===== config.mk =====
export PLATFORM = ihp-sg13g2
export DESIGN_NAME = mc_ctrl_flat
export DESIGN_NICKNAME = d
export VERILOG_FILES = /design/src/rtl/mc_pkg.sv /design/src/rtl/mc_ctrl_if.sv /design/src/rtl/mc_decode.sv /design/src/rtl/mc_ctrl.sv /design/src/flat_wrapper.sv
export SDC_FILE = /design/constraint.sdc
export NUM_CORES = 1
export LEC_CHECK = 0
export BUFFER_PORTS_ARGS = -buffer_cell sg13g2_buf_4
export CAP_MARGIN = 5
export CORE_MARGIN = 20
export CORE_UTILIZATION = 28
export DETAILED_ROUTE_END_ITERATION = 7
export GPL_TIMING_DRIVEN = 0
export PLACE_DENSITY = 0.53
export SLEW_MARGIN = 20
export SYNTH_ARGS = -nofsm -noshare
export SYNTH_HDL_FRONTEND = slang
export SYNTH_SLANG_ARGS = --single-unit

===== constraint.sdc =====
create_clock -name clock -period 2.7 [get_ports clock]
set_input_delay 0.81 -clock clock [delete_from_list [all_inputs] [get_ports clock]]
set_output_delay 0.81 -clock clock [all_outputs]
set_load 0.1 [all_outputs]

===== src/rtl/mc_pkg.sv =====
// Shared encodings for the multi-cycle MIPS-subset controller: opcodes, functs,
// ALU operations, FSM states, instruction classes and pc source codes.
package mc_pkg;

  localparam logic [5:0] OP_RTYPE = 6'h00;
  localparam logic [5:0] OP_J     = 6'h02;
  localparam logic [5:0] OP_BEQ   = 6'h04;
  localparam logic [5:0] OP_ADDI  = 6'h08;
  localparam logic [5:0] OP_ADDIU = 6'h09;
  localparam logic [5:0] OP_ANDI  = 6'h0C;
  localparam logic [5:0] OP_ORI   = 6'h0D;
  localparam logic [5:0] OP_LUI   = 6'h0F;
  localparam logic [5:0] OP_LW    = 6'h23;
  localparam logic [5:0] OP_SW    = 6'h2B;

  localparam logic [5:0] FN_ADDU  = 6'h21;
  localparam logic [5:0] FN_SUBU  = 6'h23;
  localparam logic [5:0] FN_AND   = 6'h24;
  localparam logic [5:0] FN_OR    = 6'h25;
  localparam logic [5:0] FN_SLT   = 6'h2A;

  localparam logic [1:0] PC_SEQ    = 2'b00;
  localparam logic [1:0] PC_BRANCH = 2'b01;
  localparam logic [1:0] PC_JUMP   = 2'b10;

  typedef enum logic [3:0] {
    ALU_ADD = 4'd0,
    ALU_SUB = 4'd1,
    ALU_AND = 4'd2,
    ALU_OR  = 4'd3,
    ALU_SLT = 4'd4,
    ALU_LUI = 4'd5
  } aluop_t;

  typedef enum logic [2:0] {
    S_IF   = 3'd0,
    S_ID   = 3'd1,
    S_EX   = 3'd2,
    S_MEM  = 3'd3,
    S_WB   = 3'd4,
    S_HALT = 3'd5
  } state_t;

  typedef enum logic [2:0] {
    C_RALU,
    C_IALU,
    C_LW,
    C_SW,
    C_BEQ,
    C_J,
    C_ILL
  } iclass_t;

endpackage


===== src/rtl/mc_ctrl_if.sv =====
// Controller <-> datapath bundle: instruction fields and zero flag in,
// enables, selects and debug status out.
interface mc_ctrl_if
  import mc_pkg::*;
#(
  parameter int CNT_W = 32
);

  logic [5:0]       op;
  logic [5:0]       funct;
  logic             zero;

  logic             pc_write;
  logic [1:0]       pc_src;
  logic             ir_write;
  logic             reg_write;
  logic             mem_read;
  logic             mem_write;
  logic             s_ext;
  logic             s_num_write;
  logic             s_b;
  logic             s_wb;
  aluop_t           aluop;
  state_t           state;
  logic             illegal;
  logic [CNT_W-1:0] icount;

  modport master (
    input  op, funct, zero,
    output pc_write, pc_src, ir_write, reg_write, mem_read, mem_write,
           s_ext, s_num_write, s_b, s_wb, aluop, state, illegal, icount
  );

  modport slave (
    output op, funct, zero,
    input  pc_write, pc_src, ir_write, reg_write, mem_read, mem_write,
           s_ext, s_num_write, s_b, s_wb, aluop, state, illegal, icount
  );

endinterface


===== src/rtl/mc_decode.sv =====
// Combinational decoder: classifies op/funct and supplies the ALU-side selects
// (aluop, s_ext, s_b) that stay constant across the EX, MEM and WB steps.
module mc_decode
  import mc_pkg::*;
(
  input  logic [5:0] i_op,
  input  logic [5:0] i_funct,
  output iclass_t    o_class,
  output aluop_t     o_aluop,
  output logic       o_s_ext,
  output logic       o_s_b
);

  always_comb begin
    o_class = C_ILL;
    o_aluop = ALU_ADD;
    o_s_ext = 1'b0;
    o_s_b   = 1'b0;
    case (i_op)
      OP_RTYPE: begin
        o_class = C_RALU;
        case (i_funct)
          FN_ADDU: o_aluop = ALU_ADD;
          FN_SUBU: o_aluop = ALU_SUB;
          FN_AND:  o_aluop = ALU_AND;
          FN_OR:   o_aluop = ALU_OR;
          FN_SLT:  o_aluop = ALU_SLT;
          default: o_class = C_ILL;
        endcase
      end
      OP_J: o_class = C_J;
      OP_BEQ: begin
        o_class = C_BEQ;
        o_aluop = ALU_SUB;
      end
      OP_ADDI, OP_ADDIU: begin
        o_class = C_IALU;
        o_s_ext = 1'b1;
        o_s_b   = 1'b1;
      end
      OP_ANDI: begin
        o_class = C_IALU;
        o_aluop = ALU_AND;
        o_s_b   = 1'b1;
      end
      OP_ORI: begin
        o_class = C_IALU;
        o_aluop = ALU_OR;
        o_s_b   = 1'b1;
      end
      OP_LUI: begin
        o_class = C_IALU;
        o_aluop = ALU_LUI;
        o_s_b   = 1'b1;
      end
      OP_LW: begin
        o_class = C_LW;
        o_s_ext = 1'b1;
        o_s_b   = 1'b1;
      end
      OP_SW: begin
        o_class = C_SW;
        o_s_ext = 1'b1;
        o_s_b   = 1'b1;
      end
      default: o_class = C_ILL;
    endcase
  end

endmodule


===== src/rtl/mc_ctrl.sv =====
// Multi-cycle control FSM for the MIPS-subset datapath: sequences IF/ID/EX/MEM/WB,
// drives every enable and select, and counts retired instructions.
module mc_ctrl
  import mc_pkg::*;
#(
  parameter bit TRAP_ILLEGAL = 1'b1,
  parameter int CNT_W        = 32
) (
  input logic       clock,
  input logic       reset,
  mc_ctrl_if.master bus
);

  state_t           r_state;
  state_t           w_next;
  logic [CNT_W-1:0] r_icount;
  logic             w_retire;
  iclass_t          w_class;
  aluop_t           w_aluop;
  logic             w_s_ext;
  logic             w_s_b;

  mc_decode u_decode (
    .i_op    (bus.op),
    .i_funct (bus.funct),
    .o_class (w_class),
    .o_aluop (w_aluop),
    .o_s_ext (w_s_ext),
    .o_s_b   (w_s_b)
  );

  always_ff @(posedge clock) begin
    if (reset) begin
      r_state  <= S_IF;
      r_icount <= '0;
    end else begin
      r_state <= w_next;
      if (w_retire) begin
        r_icount <= r_icount + CNT_W'(1);
      end
    end
  end

  // ALU selects are held from EX through MEM/WB so the address and result paths stay stable.
  always_comb begin
    w_next          = r_state;
    w_retire        = 1'b0;
    bus.pc_write    = 1'b0;
    bus.pc_src      = PC_SEQ;
    bus.ir_write    = 1'b0;
    bus.reg_write   = 1'b0;
    bus.mem_read    = 1'b0;
    bus.mem_write   = 1'b0;
    bus.s_ext       = 1'b0;
    bus.s_num_write = 1'b0;
    bus.s_b         = 1'b0;
    bus.s_wb        = 1'b0;
    bus.aluop       = ALU_ADD;
    bus.illegal     = 1'b0;
    if (!reset) begin
      unique case (r_state)
        S_IF: begin
          bus.ir_write = 1'b1;
          bus.pc_write = 1'b1;
          w_next       = S_ID;
        end
        S_ID: begin
          if (w_class == C_J) begin
            bus.pc_write = 1'b1;
            bus.pc_src   = PC_JUMP;
            w_retire     = 1'b1;
            w_next       = S_IF;
          end else if (w_class == C_ILL) begin
            w_next = TRAP_ILLEGAL ? S_HALT : S_IF;
          end else begin
            w_next = S_EX;
          end
        end
        S_EX: begin
          bus.aluop = w_aluop;
          bus.s_ext = w_s_ext;
          bus.s_b   = w_s_b;
          unique case (w_class)
            C_BEQ: begin
              bus.pc_write = bus.zero;
              bus.pc_src   = PC_BRANCH;
              w_retire     = 1'b1;
              w_next       = S_IF;
            end
            C_LW, C_SW:     w_next = S_MEM;
            C_RALU, C_IALU: w_next = S_WB;
            default:        w_next = S_IF;
          endcase
        end
        S_MEM: begin
          bus.aluop = w_aluop;
          bus.s_ext = w_s_ext;
          bus.s_b   = w_s_b;
          if (w_class == C_LW) begin
            bus.mem_read = 1'b1;
            w_next       = S_WB;
          end else begin
            bus.mem_write = 1'b1;
            w_retire      = 1'b1;
            w_next        = S_IF;
          end
        end
        S_WB: begin
          bus.aluop       = w_aluop;
          bus.s_ext       = w_s_ext;
          bus.s_b         = w_s_b;
          bus.reg_write   = 1'b1;
          bus.s_num_write = (w_class == C_RALU);
          bus.s_wb        = (w_class == C_LW);
          w_retire        = 1'b1;
          w_next          = S_IF;
        end
        S_HALT: begin
          bus.illegal = 1'b1;
          w_next      = S_HALT;
        end
        default: w_next = S_IF;
      endcase
    end
  end

  assign bus.state  = r_state;
  assign bus.icount = r_icount;

endmodule


===== src/flat_wrapper.sv =====
// flat-port wrapper written by rule: the top's interface ports become plain ports
module mc_ctrl_flat import mc_pkg::*;
#(
  parameter bit TRAP_ILLEGAL = 1'b1,
  parameter int CNT_W        = 32
)
  (clock, reset, bus_op, bus_funct, bus_zero, bus_pc_write, bus_pc_src, bus_ir_write, bus_reg_write, bus_mem_read, bus_mem_write, bus_s_ext, bus_s_num_write, bus_s_b, bus_s_wb, bus_aluop, bus_state, bus_illegal, bus_icount);
  mc_ctrl_if #(.CNT_W(CNT_W)) bus_i ();
  input logic clock;
  input logic reset;
  input wire logic [$bits(bus_i.op)-1:0] bus_op;
  input wire logic [$bits(bus_i.funct)-1:0] bus_funct;
  input wire logic [$bits(bus_i.zero)-1:0] bus_zero;
  output wire logic [$bits(bus_i.pc_write)-1:0] bus_pc_write;
  output wire logic [$bits(bus_i.pc_src)-1:0] bus_pc_src;
  output wire logic [$bits(bus_i.ir_write)-1:0] bus_ir_write;
  output wire logic [$bits(bus_i.reg_write)-1:0] bus_reg_write;
  output wire logic [$bits(bus_i.mem_read)-1:0] bus_mem_read;
  output wire logic [$bits(bus_i.mem_write)-1:0] bus_mem_write;
  output wire logic [$bits(bus_i.s_ext)-1:0] bus_s_ext;
  output wire logic [$bits(bus_i.s_num_write)-1:0] bus_s_num_write;
  output wire logic [$bits(bus_i.s_b)-1:0] bus_s_b;
  output wire logic [$bits(bus_i.s_wb)-1:0] bus_s_wb;
  output wire logic [$bits(bus_i.aluop)-1:0] bus_aluop;
  output wire logic [$bits(bus_i.state)-1:0] bus_state;
  output wire logic [$bits(bus_i.illegal)-1:0] bus_illegal;
  output wire logic [$bits(bus_i.icount)-1:0] bus_icount;
  assign bus_i.op = bus_op;
  assign bus_i.funct = bus_funct;
  assign bus_i.zero = bus_zero;
  assign bus_pc_write = bus_i.pc_write;
  assign bus_pc_src = bus_i.pc_src;
  assign bus_ir_write = bus_i.ir_write;
  assign bus_reg_write = bus_i.reg_write;
  assign bus_mem_read = bus_i.mem_read;
  assign bus_mem_write = bus_i.mem_write;
  assign bus_s_ext = bus_i.s_ext;
  assign bus_s_num_write = bus_i.s_num_write;
  assign bus_s_b = bus_i.s_b;
  assign bus_s_wb = bus_i.s_wb;
  assign bus_aluop = bus_i.aluop;
  assign bus_state = bus_i.state;
  assign bus_illegal = bus_i.illegal;
  assign bus_icount = bus_i.icount;
  mc_ctrl #(.TRAP_ILLEGAL(TRAP_ILLEGAL), .CNT_W(CNT_W)) u_core (.clock(clock), .reset(reset), .bus(bus_i));
endmodule

==> results list, run 1 <==
- Number of H-tree branching levels: 3
- The initial utilization of the core area, before any placement, comes to 0.292.
* Number of cells upsized or downsized after cts: 0
- Cell depth of the worst setup path: 7
- Per-cell via count in the routed design: 5.80
- The hold violation count in the final report is 0.
* Clock transition at the registers of the reported paths: 0.04 ns
* Number of global-route vias before repair: 2675
- Setup slack on the worst reg-to-reg path comes out at 0.93 ns.
* Fill cell total of the finished layout: 1011
- Total grt overflow: 0
* Clock tree from TritonCTS: built
* Final Hold Slack: 0.334 ns
- Total half-perimeter wirelength after legalization and detailed placement: 8.95 mm
- STA classifies the critical path startpoint as a primary input.
- Max-fanout violation count: 0
* Final period util: 0.946
- Headroom to the max-slew limit came out at 0.883.
- Derived from the worst setup path, the maximum achievable clock frequency is 0.391 GHz.
- Power comes to 1090 µW.
* Slew at the pin closest to its max-slew limit: 0.294 ns
- Maximum fanout along the worst path: 7
- The largest individual stage delay along the critical path comes from the cell sg13g2_nor4_2.
- Mean post-synth cell area: 14.0 µm²
- Setup violations remaining at the end of the flow were counted as 0.
- Total non-filler cell area in the finished layout: 5910 µm²
- WP data arrival: 1.74 ns
* Antenna Cells: 0
- Count of hold-fix buffers inserted at cts: 0
- By startpoint and endpoint, the worst setup path is classified as primary input to output port.
* Area leader, netlist: sg13g2_dfrbpq_1
- After detailed routing, the average wire length per cell comes to 24.6 µm.
- Type of the worst min-delay path: register to register
* Instance count of the mapped netlist: 318
- For this floorplan the total number of well-tap instances is 0.
- For this run, design rule violations remaining after detail routing come to 0.
- Final estimated routing congestion in global placement: 0.521
- Relative to the synthesized area, the layout overhead comes to 32.8%.
* Worst skew pair latency: 0.23 ns
- For the worst flop-to-flop path, the logic depth is 11.
- Post-Syn Area: 4450 µm²
- Along the worst hold path, the cell count comes to 2.
- For this run, the post-layout net count is 457.
- The detailed router finished its first iteration with 86 violations.
* Crit path cell chain: buf_4 > or2_1 > nor4_2 > and2_2 > a221oi_1 > inv_2 > buf_4
- For this run, the total global-route usage over all layers was measured as 0.0551.
- Overall die area: 27600 µm²
- Status: complete, no violations
- Nature of the critical path endpoint: output port
* Reported leakage power: 0.604 µW
- For this run, the slowest stage of the critical path takes 0.25 ns.
* Share of final-layout standard cells stronger than drive strength 1: 0.200
- Total number of vias: 2581
- Proportion of synthesized chip area in sequential cells: 0.385
- Unrepaired setup endpoints after global routing: false
- In this run the deepest clock path goes through 2 buffers.
- Number of buffers inserted during clock tree synthesis: 9
* YS warnings: 1
- CTS Root Buffer Type: sg13g2_buf_4
- Die span in x: 166 µm
- The number of setup buffers added after CTS is 0.
* Cell types with the largest area share after synthesis: sg13g2_dfrbpq_1 (39%), sg13g2_a21oi_1 (7.7%), sg13g2_o21ai_1 (5.5%)
* Synth top area share: 0.385
- Among cell families on the critical path, the largest total delay comes from simple AND/OR/NAND/NOR gates.
* Die Span Y: 166 µm
* Register bit count reported by yosys: 35
- Entering global routing, the biggest net connects 9 pins.
- Std-Cell Core Area: 15200 µm²
- Netlist cell types: 34
* Final wirelength: 11.0 mm
* Skew final: 0.00519 ns
- Min cycle time layout: 2.55 ns
- Data required time at the worst endpoint: 1.89 ns
- Once detail routing completed, the nets flagged for antenna violations numbered 0.
* Pwr Density: 185 nW/µm²
* Area of placed instances: 5750 µm²
- Together, buffers and inverters on the worst path number 3.
* Count of input and output buffers: 63
- The floorplan has 32 rows.
- Global-route wire length before repair: 17.4 mm
- Number of antenna violations at the first check in global routing: 0
- The final max-slew violation count came to 0.
- Counting stages on the worst path, the most repeated cell is sg13g2_buf_4.
- Drt first pass iters: 4
* Clock sink count: 35
* Top-level port count: 66
- Across the VDD grid, the largest voltage drop is 3.63 mV.
- Across the run, the number of max-cap violations was 0.
routing by layer:
layer   share of wire  routed length, µm  vias to the layer above  global-route usage
Metal2           0.54               5890                     1182               0.138
Metal1              -                  -                     1380                   -
Metal4         0.0074                 81                        0                   0
Metal5              0                  0                        -                   0
Metal3           0.45               4980                       19              0.0885
Yosys cell counts:
master           instances
sg13g2_nor2b_1          10
sg13g2_nor3_1           11
sg13g2_nor2_1           29
sg13g2_a221oi_1          2
sg13g2_tielo             1
sg13g2_nand3_1          13
sg13g2_and2_1           12
sg13g2_nand2_2           1
sg13g2_nand2_1          14
sg13g2_buf_4             2
sg13g2_nand2b_1          6
sg13g2_buf_2             3
sg13g2_mux2_1            6
sg13g2_tiehi             1
sg13g2_and4_1            6
sg13g2_nor3_2            1
sg13g2_a22oi_1           2
sg13g2_nand3b_1          8
sg13g2_dfrbpq_1         35
sg13g2_nor2_2            2
sg13g2_a21o_1            3
sg13g2_xnor2_1           2
sg13g2_or4_1             2
sg13g2_o21ai_1          27
sg13g2_xor2_1            1
sg13g2_nor4_1            4
sg13g2_inv_1            19
sg13g2_and3_1            2
sg13g2_nand4_1          19
sg13g2_buf_1            11
sg13g2_nor4_2            3
sg13g2_or3_1            16
sg13g2_or2_1             6
sg13g2_a21oi_1          38
tightest hold or removal path, stage by stage (launching register included):
cell             delay (ns)
sg13g2_dfrbpq_1        0.20
sg13g2_o21ai_1         0.05
sg13g2_a21oi_1         0.05
area by class of cell:
class                   instances  area [µm²]  share of cell area
plain buffers                  16         136              0.0230
clock buffers                   9         131              0.0221
flip-flops and latches         35        1710               0.290
repair buffers                 79        1030               0.174
tie cells                      36         261              0.0442
clock inverters                 5        27.2             0.00461
inverters                      19         105              0.0178
multi-input cells             246        2500               0.424
per-stage QoR:
step           instances  utilization  setup TNS [ns]  setup slack (ns)
6_report             445        0.388               0             0.145
2_1_floorplan        352            -         -0.0443           -0.0443
3_5_place_dp         431        0.378               0             0.150
5_1_grt              445        0.388               0            0.0954
3_3_place_gp         415        0.370               0             0.134
4_1_cts              445        0.388               0             0.148
logic make-up (layout without fill, tap and decap cells):
kind of cell	after synthesis	in the layout	synth area share
other cells	2	36	0.00326
buf+inv	35	128	0.0538
compound gates	72	72	0.153
xor+xnor	3	3	0.00979
simple gates	165	165	0.371
mux	6	6	0.0245
flops	35	35	0.385
flip-flops by register name, indices dropped and copies added (netlist names):
name,cells
u_core.bus.state,3
u_core.bus.icount,32
report_power, final:
group / switching (µW) / internal, µW
sequential: 2.71 / 705
clock: 129 / 128
combinational: 90.0 / 39.4
path summary, 6_finish.rpt:
check / startpoint / end
max: bus_op[1] / bus_pc_write
min: u_core.bus.icount[27] / u_core.bus.icount[27]
max reg2reg: u_core.bus.state[0] / u_core.bus.icount[28]
min reg2reg: u_core.bus.icount[27] / u_core.bus.icount[27]
cells in the final DEF, fill, tap and decap left out, types with 3 or more instances in the layout:
master,synthesis,final
sg13g2_and2_1,12,11
sg13g2_nand2b_1,6,6
sg13g2_buf_2,3,3
sg13g2_mux2_1,6,6
sg13g2_nor4_2,3,3
sg13g2_buf_4,2,74
sg13g2_dfrbpq_1,35,35
sg13g2_nor2_1,29,29
sg13g2_nand3b_1,8,8
sg13g2_nor3_2,1,4
sg13g2_nor3_1,11,8
sg13g2_nor2b_1,10,10
sg13g2_a21o_1,3,3
sg13g2_nand3_1,13,13
sg13g2_tiehi,1,35
sg13g2_and4_1,6,6
sg13g2_a21oi_1,38,38
sg13g2_nand4_1,19,19
sg13g2_or3_1,16,16
sg13g2_or2_1,6,6
sg13g2_nand2_1,14,14
sg13g2_inv_1,19,23
sg13g2_o21ai_1,27,27
sg13g2_buf_1,11,27
sg13g2_nor4_1,4,4
Power figures use the tool's default switching activity.
==> run 2: changes to the inputs <==
--- a/config.mk
+++ b/config.mk
@@ -5,13 +5,14 @@
 export SDC_FILE = /design/constraint.sdc
 export NUM_CORES = 1
 export LEC_CHECK = 0
-export BUFFER_PORTS_ARGS = -buffer_cell sg13g2_buf_4
+export BUFFER_PORTS_ARGS = -buffer_cell sg13g2_buf_1
 export CAP_MARGIN = 5
 export CORE_MARGIN = 20
-export CORE_UTILIZATION = 28
+export CORE_UTILIZATION = 31
 export DETAILED_ROUTE_END_ITERATION = 7
 export GPL_TIMING_DRIVEN = 0
-export PLACE_DENSITY = 0.53
+export HOLD_SLACK_MARGIN = 0.06
+export PLACE_DENSITY = 0.56
 export SLEW_MARGIN = 20
 export SYNTH_ARGS = -nofsm -noshare
 export SYNTH_HDL_FRONTEND = slang
==> results list, run 2 (synthesized netlist as in run 1, its figures left out) <==
* Die span in x: 160 µm
- Max Clock Freq: 0.379 GHz
- Commonest non-fill, non-tap cells in the layout: sg13g2_buf_1 (85), sg13g2_a21oi_1 (38), sg13g2_dfrbpq_1 (35), sg13g2_tiehi (35), sg13g2_nor2_1 (29)
- Summed over all layers, the global routing overflow is 0.
* Largest buffer count on any clock path: 2
- Skew final: 0.00651 ns
- The wire-length estimate of the detail-placed layout is 8.77 mm.
* Drt first pass iters: 4
- Number of design-rule violations left by the first detailed-router iteration: 89
* Maximum vdd drop: 2.99 mV
- Overall die area: 25500 µm²
* Post-layout worst setup margin: 0.0622 ns
* Count of hold-fix buffers inserted at cts: 0
* Maximum fanout along the worst path: 7
- The count of buffers added on input and output ports is 63.
- Number of non-filler instances in the completed layout: 445
- Power, Total: 1080 µW
- Across the run, the number of max-cap violations was 0.
* Max-fanout violation count: 0
* Number of H-tree branching levels: 3
* Fill cell total of the finished layout: 906
- Min cycle time layout: 2.64 ns
- Pwr Density: 198 nW/µm²
* Per-cell routed wire length: 24.5 µm
* Per-cell via count in the routed design: 5.89
- The number of global-route vias before repair was 2622.
* Number of antenna violations at the first check in global routing: 0
- TritonCTS built the clock tree.
- Slew at the pin closest to its max-slew limit: 0.442 ns
* Number of nets with antenna violations after detailed routing: 0
- Initial Utilization: 0.328
- Type of the worst setup path: primary input to output port
- At the later pin of the worst-skew pair, clock insertion delay measures 0.23 ns.
- At the worst endpoint, the required time is 1.89 ns.
* Drt drc: 0
* Synthesis-to-layout area growth: 22.8%
- Wires add up to 10.9 mm.
* Type of the worst min-delay path: register to register
- Final-stage net count: 457
- The routed layout has 2619 vias.
- Number of cells in the design after placement: 431
- Of the available clock period, the critical path in the final layout requires 0.977.
- Leaving out fill and tap cells, the most frequent cell in the layout is sg13g2_buf_1.
- Setup violations remaining at the end of the flow were counted as 0.
- For the worst setup path, the data arrival time is 1.83 ns.
- Cell Rows: 30
* Global-route total usage across every layer: 0.0579
- Nature of the critical path endpoint: output port
* Clock transition at the registers of the reported paths: 0.04 ns
- The register with the most flip-flops in the layout has 32 of them.
- Final-report max-slew violation count: 0
- Setup WS pre-CTS: -0.0403 ns
* Final estimated routing congestion in global placement: 0.520
- The flow ran to the end, and the final reports show no timing, DRC or antenna violations.
- For this floorplan the total number of well-tap instances is 0.
- Share of final-layout standard cells stronger than drive strength 1: 0.0697
- Startpoint class of the critical path: primary input
- Pin count of the biggest net entering global routing: 9
- The first global-routing pass estimated 17.0 mm of wire.
- 66 I/O pins were placed.
* Antenna Cells: 0
- Reported leakage power: 0.512 µW
- Clock sink count: 35
* CTS Root Buffer Type: sg13g2_buf_4
- Final Hold Slack: 0.330 ns
* Number of buffers inserted during clock tree synthesis: 9
- The floorplan step set the die height to 160 µm.
* Relative max-transition margin: 0.824
- The core region is 13600 µm².
- Fin. Hold Viols: 0
run 2: cell types whose count changed in the layout (fill, tap and decap cells not counted):
cell / before / now
sg13g2_buf_1: 27 / 85
sg13g2_buf_2: 3 / 8
sg13g2_buf_4: 74 / 11
run 2: final timing paths:
path,from,to,slack (ns),cells past startpoint
max,bus_op[1],bus_aluop[1],0.06,6
max reg2reg,u_core.bus.state[0],u_core.bus.icount[29],0.89,11
min,u_core.bus.icount[21],u_core.bus.icount[21],0.33,2
min reg2reg,u_core.bus.icount[21],u_core.bus.icount[21],0.33,2
run 2: timing repair:
action	4_1_cts	5_1_grt
endpoints found under the setup margin	2	3
setup buffers	0	0
gates resized for setup	2	3
endpoints found under the hold margin	0	0
run 2: area by class of cell:
class	count	area, µm²	area share
Buffer	16	136	0.0249
Timing Repair Buffer	79	582	0.107
Tie cell	36	261	0.0478
Clock buffer	9	131	0.0239
Multi-Input combinational cell	246	2500	0.458
Sequential cell	35	1710	0.314
Inverter	19	105	0.0193
Clock inverter	5	27.2	0.00498
run 2: worst max-delay path: stages:
cell            delay [ns]
sg13g2_buf_1          0.11
sg13g2_or2_1          0.16
sg13g2_nor4_2         0.20
sg13g2_a22oi_1        0.11
sg13g2_nor2_1         0.08
sg13g2_buf_1          0.36
run 2: report_power, final:
group / switching (µW) / total [µW] / internal [µW]
registers: 2.51 / 707 / 705
clock network: 128 / 256 / 128
logic: 90.1 / 118 / 27.9
total: 221 / 1080 / 860
run 2: per-layer routing:
metal   wire, µm  vias to the layer above  global-route usage
Metal5        34                        -                   0
Metal4       232                        3                   0
Metal3      4900                       38              0.0956
Metal2      5740                     1198               0.141
Metal1         -                     1380                   -
run 2: metrics by stage:
| stage | TNS, ns | util | area, µm² |
|---|---|---|---|
| 6_report | 0 | 0.403 | 5460 |
| 5_1_grt | -0.00929 | 0.403 | 5460 |
| 4_1_cts | 0 | 0.403 | 5460 |
| 3_5_place_dp | -0.0456 | 0.391 | 5290 |
| 3_3_place_gp | -0.0430 | 0.382 | 5180 |
| 2_1_floorplan | -0.0443 | - | 4720 |
==> run 3: changes to the inputs <==
--- a/config.mk
+++ b/config.mk
@@ -6,7 +6,7 @@
 export NUM_CORES = 1
 export LEC_CHECK = 0
 export BUFFER_PORTS_ARGS = -buffer_cell sg13g2_buf_1
-export CAP_MARGIN = 5
+export CORE_ASPECT_RATIO = 0.9
 export CORE_MARGIN = 20
 export CORE_UTILIZATION = 31
 export DETAILED_ROUTE_END_ITERATION = 7
==> results list, run 3 (synthesized netlist as in run 1, its figures left out) <==
- The final max-slew violation count was 0.
- The design received a total of 0 well taps at floorplan.
* Antenna Cells: 0
* Fin. Hold Viols: 0
- Reported leakage power: 0.526 µW
- Total number of vias: 2636
* Total area of multi-input combinational cells: 2500 µm²
- For this run the aggregate overflow at the end of global routing stands at 0.
- Measured against its own limit, the worst slew margin works out to 0.825.
- Final-stage net count: 460
* Clock tree from TritonCTS: built
- Leaving out fill and tap cells, the most frequent cell in the layout is sg13g2_buf_1.
- The share of total power dissipated in sequential elements is 0.648.
- Of all nets on the critical path, the largest fanout is 7.
* Startpoint class of the critical path: primary input
* Final core utilization: 0.399
- Count of endpoints failing setup in the final report: 0
- For this design, the sink count on the clock tree is 35.
- Drt drc: 0
- Maximum cell stage delay along the critical path: 0.22 ns
- Worst skew pair latency: 0.23 ns
- Synthesis-to-layout area growth: 23.7%
- The critical path in this run is classified as primary input to output port.
- Clock transition at the registers of the reported paths: 0.04 ns
- Counting along the longest clock path gives a buffer depth of 2.
* Power, Total: 1090 µW
* Commonest non-fill, non-tap cells in the layout: sg13g2_buf_1 (85), sg13g2_a21oi_1 (38), sg13g2_dfrbpq_1 (35), sg13g2_tiehi (35), sg13g2_nor2_1 (29)
- Top-level port count: 66
* Critical-path cell with the highest stage delay: sg13g2_nor4_2
- Die span in x: 166 µm
* Die Span Y: 154 µm
* Number of flip-flops under the largest register name: 32
- Count of input and output buffers: 63
- The cell family contributing the most delay on the critical path is simple AND/OR/NAND/NOR gates.
- CTS placed an instance of sg13g2_buf_4 at the clock tree root.
- Std-Cell Core Area: 13800 µm²
* Slew at the pin closest to its max-slew limit: 0.439 ns
- Number of global-route vias before repair: 2655
- Between clock sinks in the finished design, the worst skew comes to 0.00537 ns.
- Traced cell by cell, the critical path runs through buf_1 > or2_1 > nor4_2 > and2_2 > a221oi_1 > inv_2 > buf_4.
- Clk network pwr share: 0.242
- The first global-routing pass estimated 17.6 mm of wire.
- Number of nets with antenna violations after detailed routing: 0
* Buf+Inv Stages, Crit Path: 3
- Drt first pass iters: 4
- The tightest hold path in the finished design has a slack of 0.331 ns.
- After detailed routing, the average wire length per cell comes to 24.9 µm.
* Initial Utilization: 0.323
- Global-route total usage across every layer: 0.0605
- The internal portion of the total power is 861 µW.
* Pin count of the biggest net entering global routing: 9
- The final layout contains routed wiring with a total length of 11.2 mm.
- The worst path needs 2.60 ns of the cycle, external delays included.
- Final period util: 0.963
* Switching power of the nets: 229 µW
- The share of total power dissipated in combinational logic is 0.110.
- Status: complete, no violations
- WP data arrival: 1.79 ns
* Fill cell total of the finished layout: 921
* Type of the worst min-delay path: register to register
- Per-cell via count in the routed design: 5.88
- Share of final-layout standard cells stronger than drive strength 1: 0.0759
- Register area: 1710 µm²
- Number of antenna violations at the first check in global routing: 0
* Overall die area: 25500 µm²
* Total half-perimeter wirelength after legalization and detailed placement: 8.89 mm
- Number of H-tree branching levels: 3
- Switching power as a share of total power: 0.210
- Pwr Density: 198 nW/µm²
* Max Clock Freq: 0.385 GHz
- STA classifies the critical path endpoint as an output port.
* Max-fanout violation count: 0
* Maximum vdd drop: 2.11 mV
- Number of buffers inserted during clock tree synthesis: 9
- In this run the core area contains 29 standard-cell rows.
- Number of design-rule violations left by the first detailed-router iteration: 120
* Reported max-cap violation count: 0
- At the end of routability-driven placement, the weighted congestion stood at 0.539.
* Data required time at the worst endpoint: 1.89 ns
run 3: worst paths after layout:
kind,cells after the start,from,slack [ns],end
hold reg to reg,2,u_core.bus.icount[27],0.33,u_core.bus.icount[27]
setup / recovery,7,bus_op[1],0.10,bus_pc_write
hold / removal,2,u_core.bus.icount[27],0.33,u_core.bus.icount[27]
setup reg to reg,11,u_core.bus.state[0],0.92,u_core.bus.icount[31]
run 3: layout make-up:
type | instances | share of cell area
Clock inverter | 5 | 0.00494
Timing Repair Buffer | 82 | 0.114
Multi-Input combinational cell | 246 | 0.455
Clock buffer | 9 | 0.0237
Inverter | 19 | 0.0191
Sequential cell | 35 | 0.311
Buffer | 16 | 0.0247
Tie cell | 36 | 0.0475
run 3: what timing repair did:
item                                    in CTS  in global routing
setup buffers                                0                  3
pin swaps                                    0                  1
gates resized for setup                      2                  8
endpoints found under the setup margin       2                  6
hold buffers                                 0                  0
run 3: through the flow:
step / TNS (ns) / cells / area [µm²] / setup slack [ns]
2_1_floorplan: -0.0443 / 352 / 4720 / -0.0443
3_3_place_gp: -0.0821 / 415 / 5180 / -0.0781
3_5_place_dp: -0.0869 / 431 / 5290 / -0.0818
4_1_cts: 0 / 445 / 5460 / 0.00835
5_1_grt: -0.00418 / 448 / 5500 / -0.00418
6_report: 0 / 448 / 5500 / 0.100
run 3: power by group through the flow:
| stage | combinational (µW) | clock [µW] | sequential (µW) |
|---|---|---|---|
| 5_1_grt | 132 | 298 | 706 |
| 4_1_cts | 119 | 274 | 707 |
| 2_1_floorplan | 65.7 | 0 | 733 |
| 3_5_place_dp | 118 | 0 | 716 |
| 6_report | 120 | 264 | 707 |
| 3_3_place_gp | 108 | 0 | 719 |
run 3: routing by layer:
layer / vias up / share of wire / wire, µm / track usage
Metal1: 1389 / - / - / -
Metal2: 1209 / 0.51 / 5640 / 0.141
Metal3: 38 / 0.48 / 5320 / 0.105
Metal4: 0 / 0.017 / 191 / 0
Metal5: - / 0 / 0 / 0
run 3: tightest hold or removal path: cells and delay by family (launching register included):
family,cells,cell delay (ns)
compound gates,2,0.10
flops,1,0.20
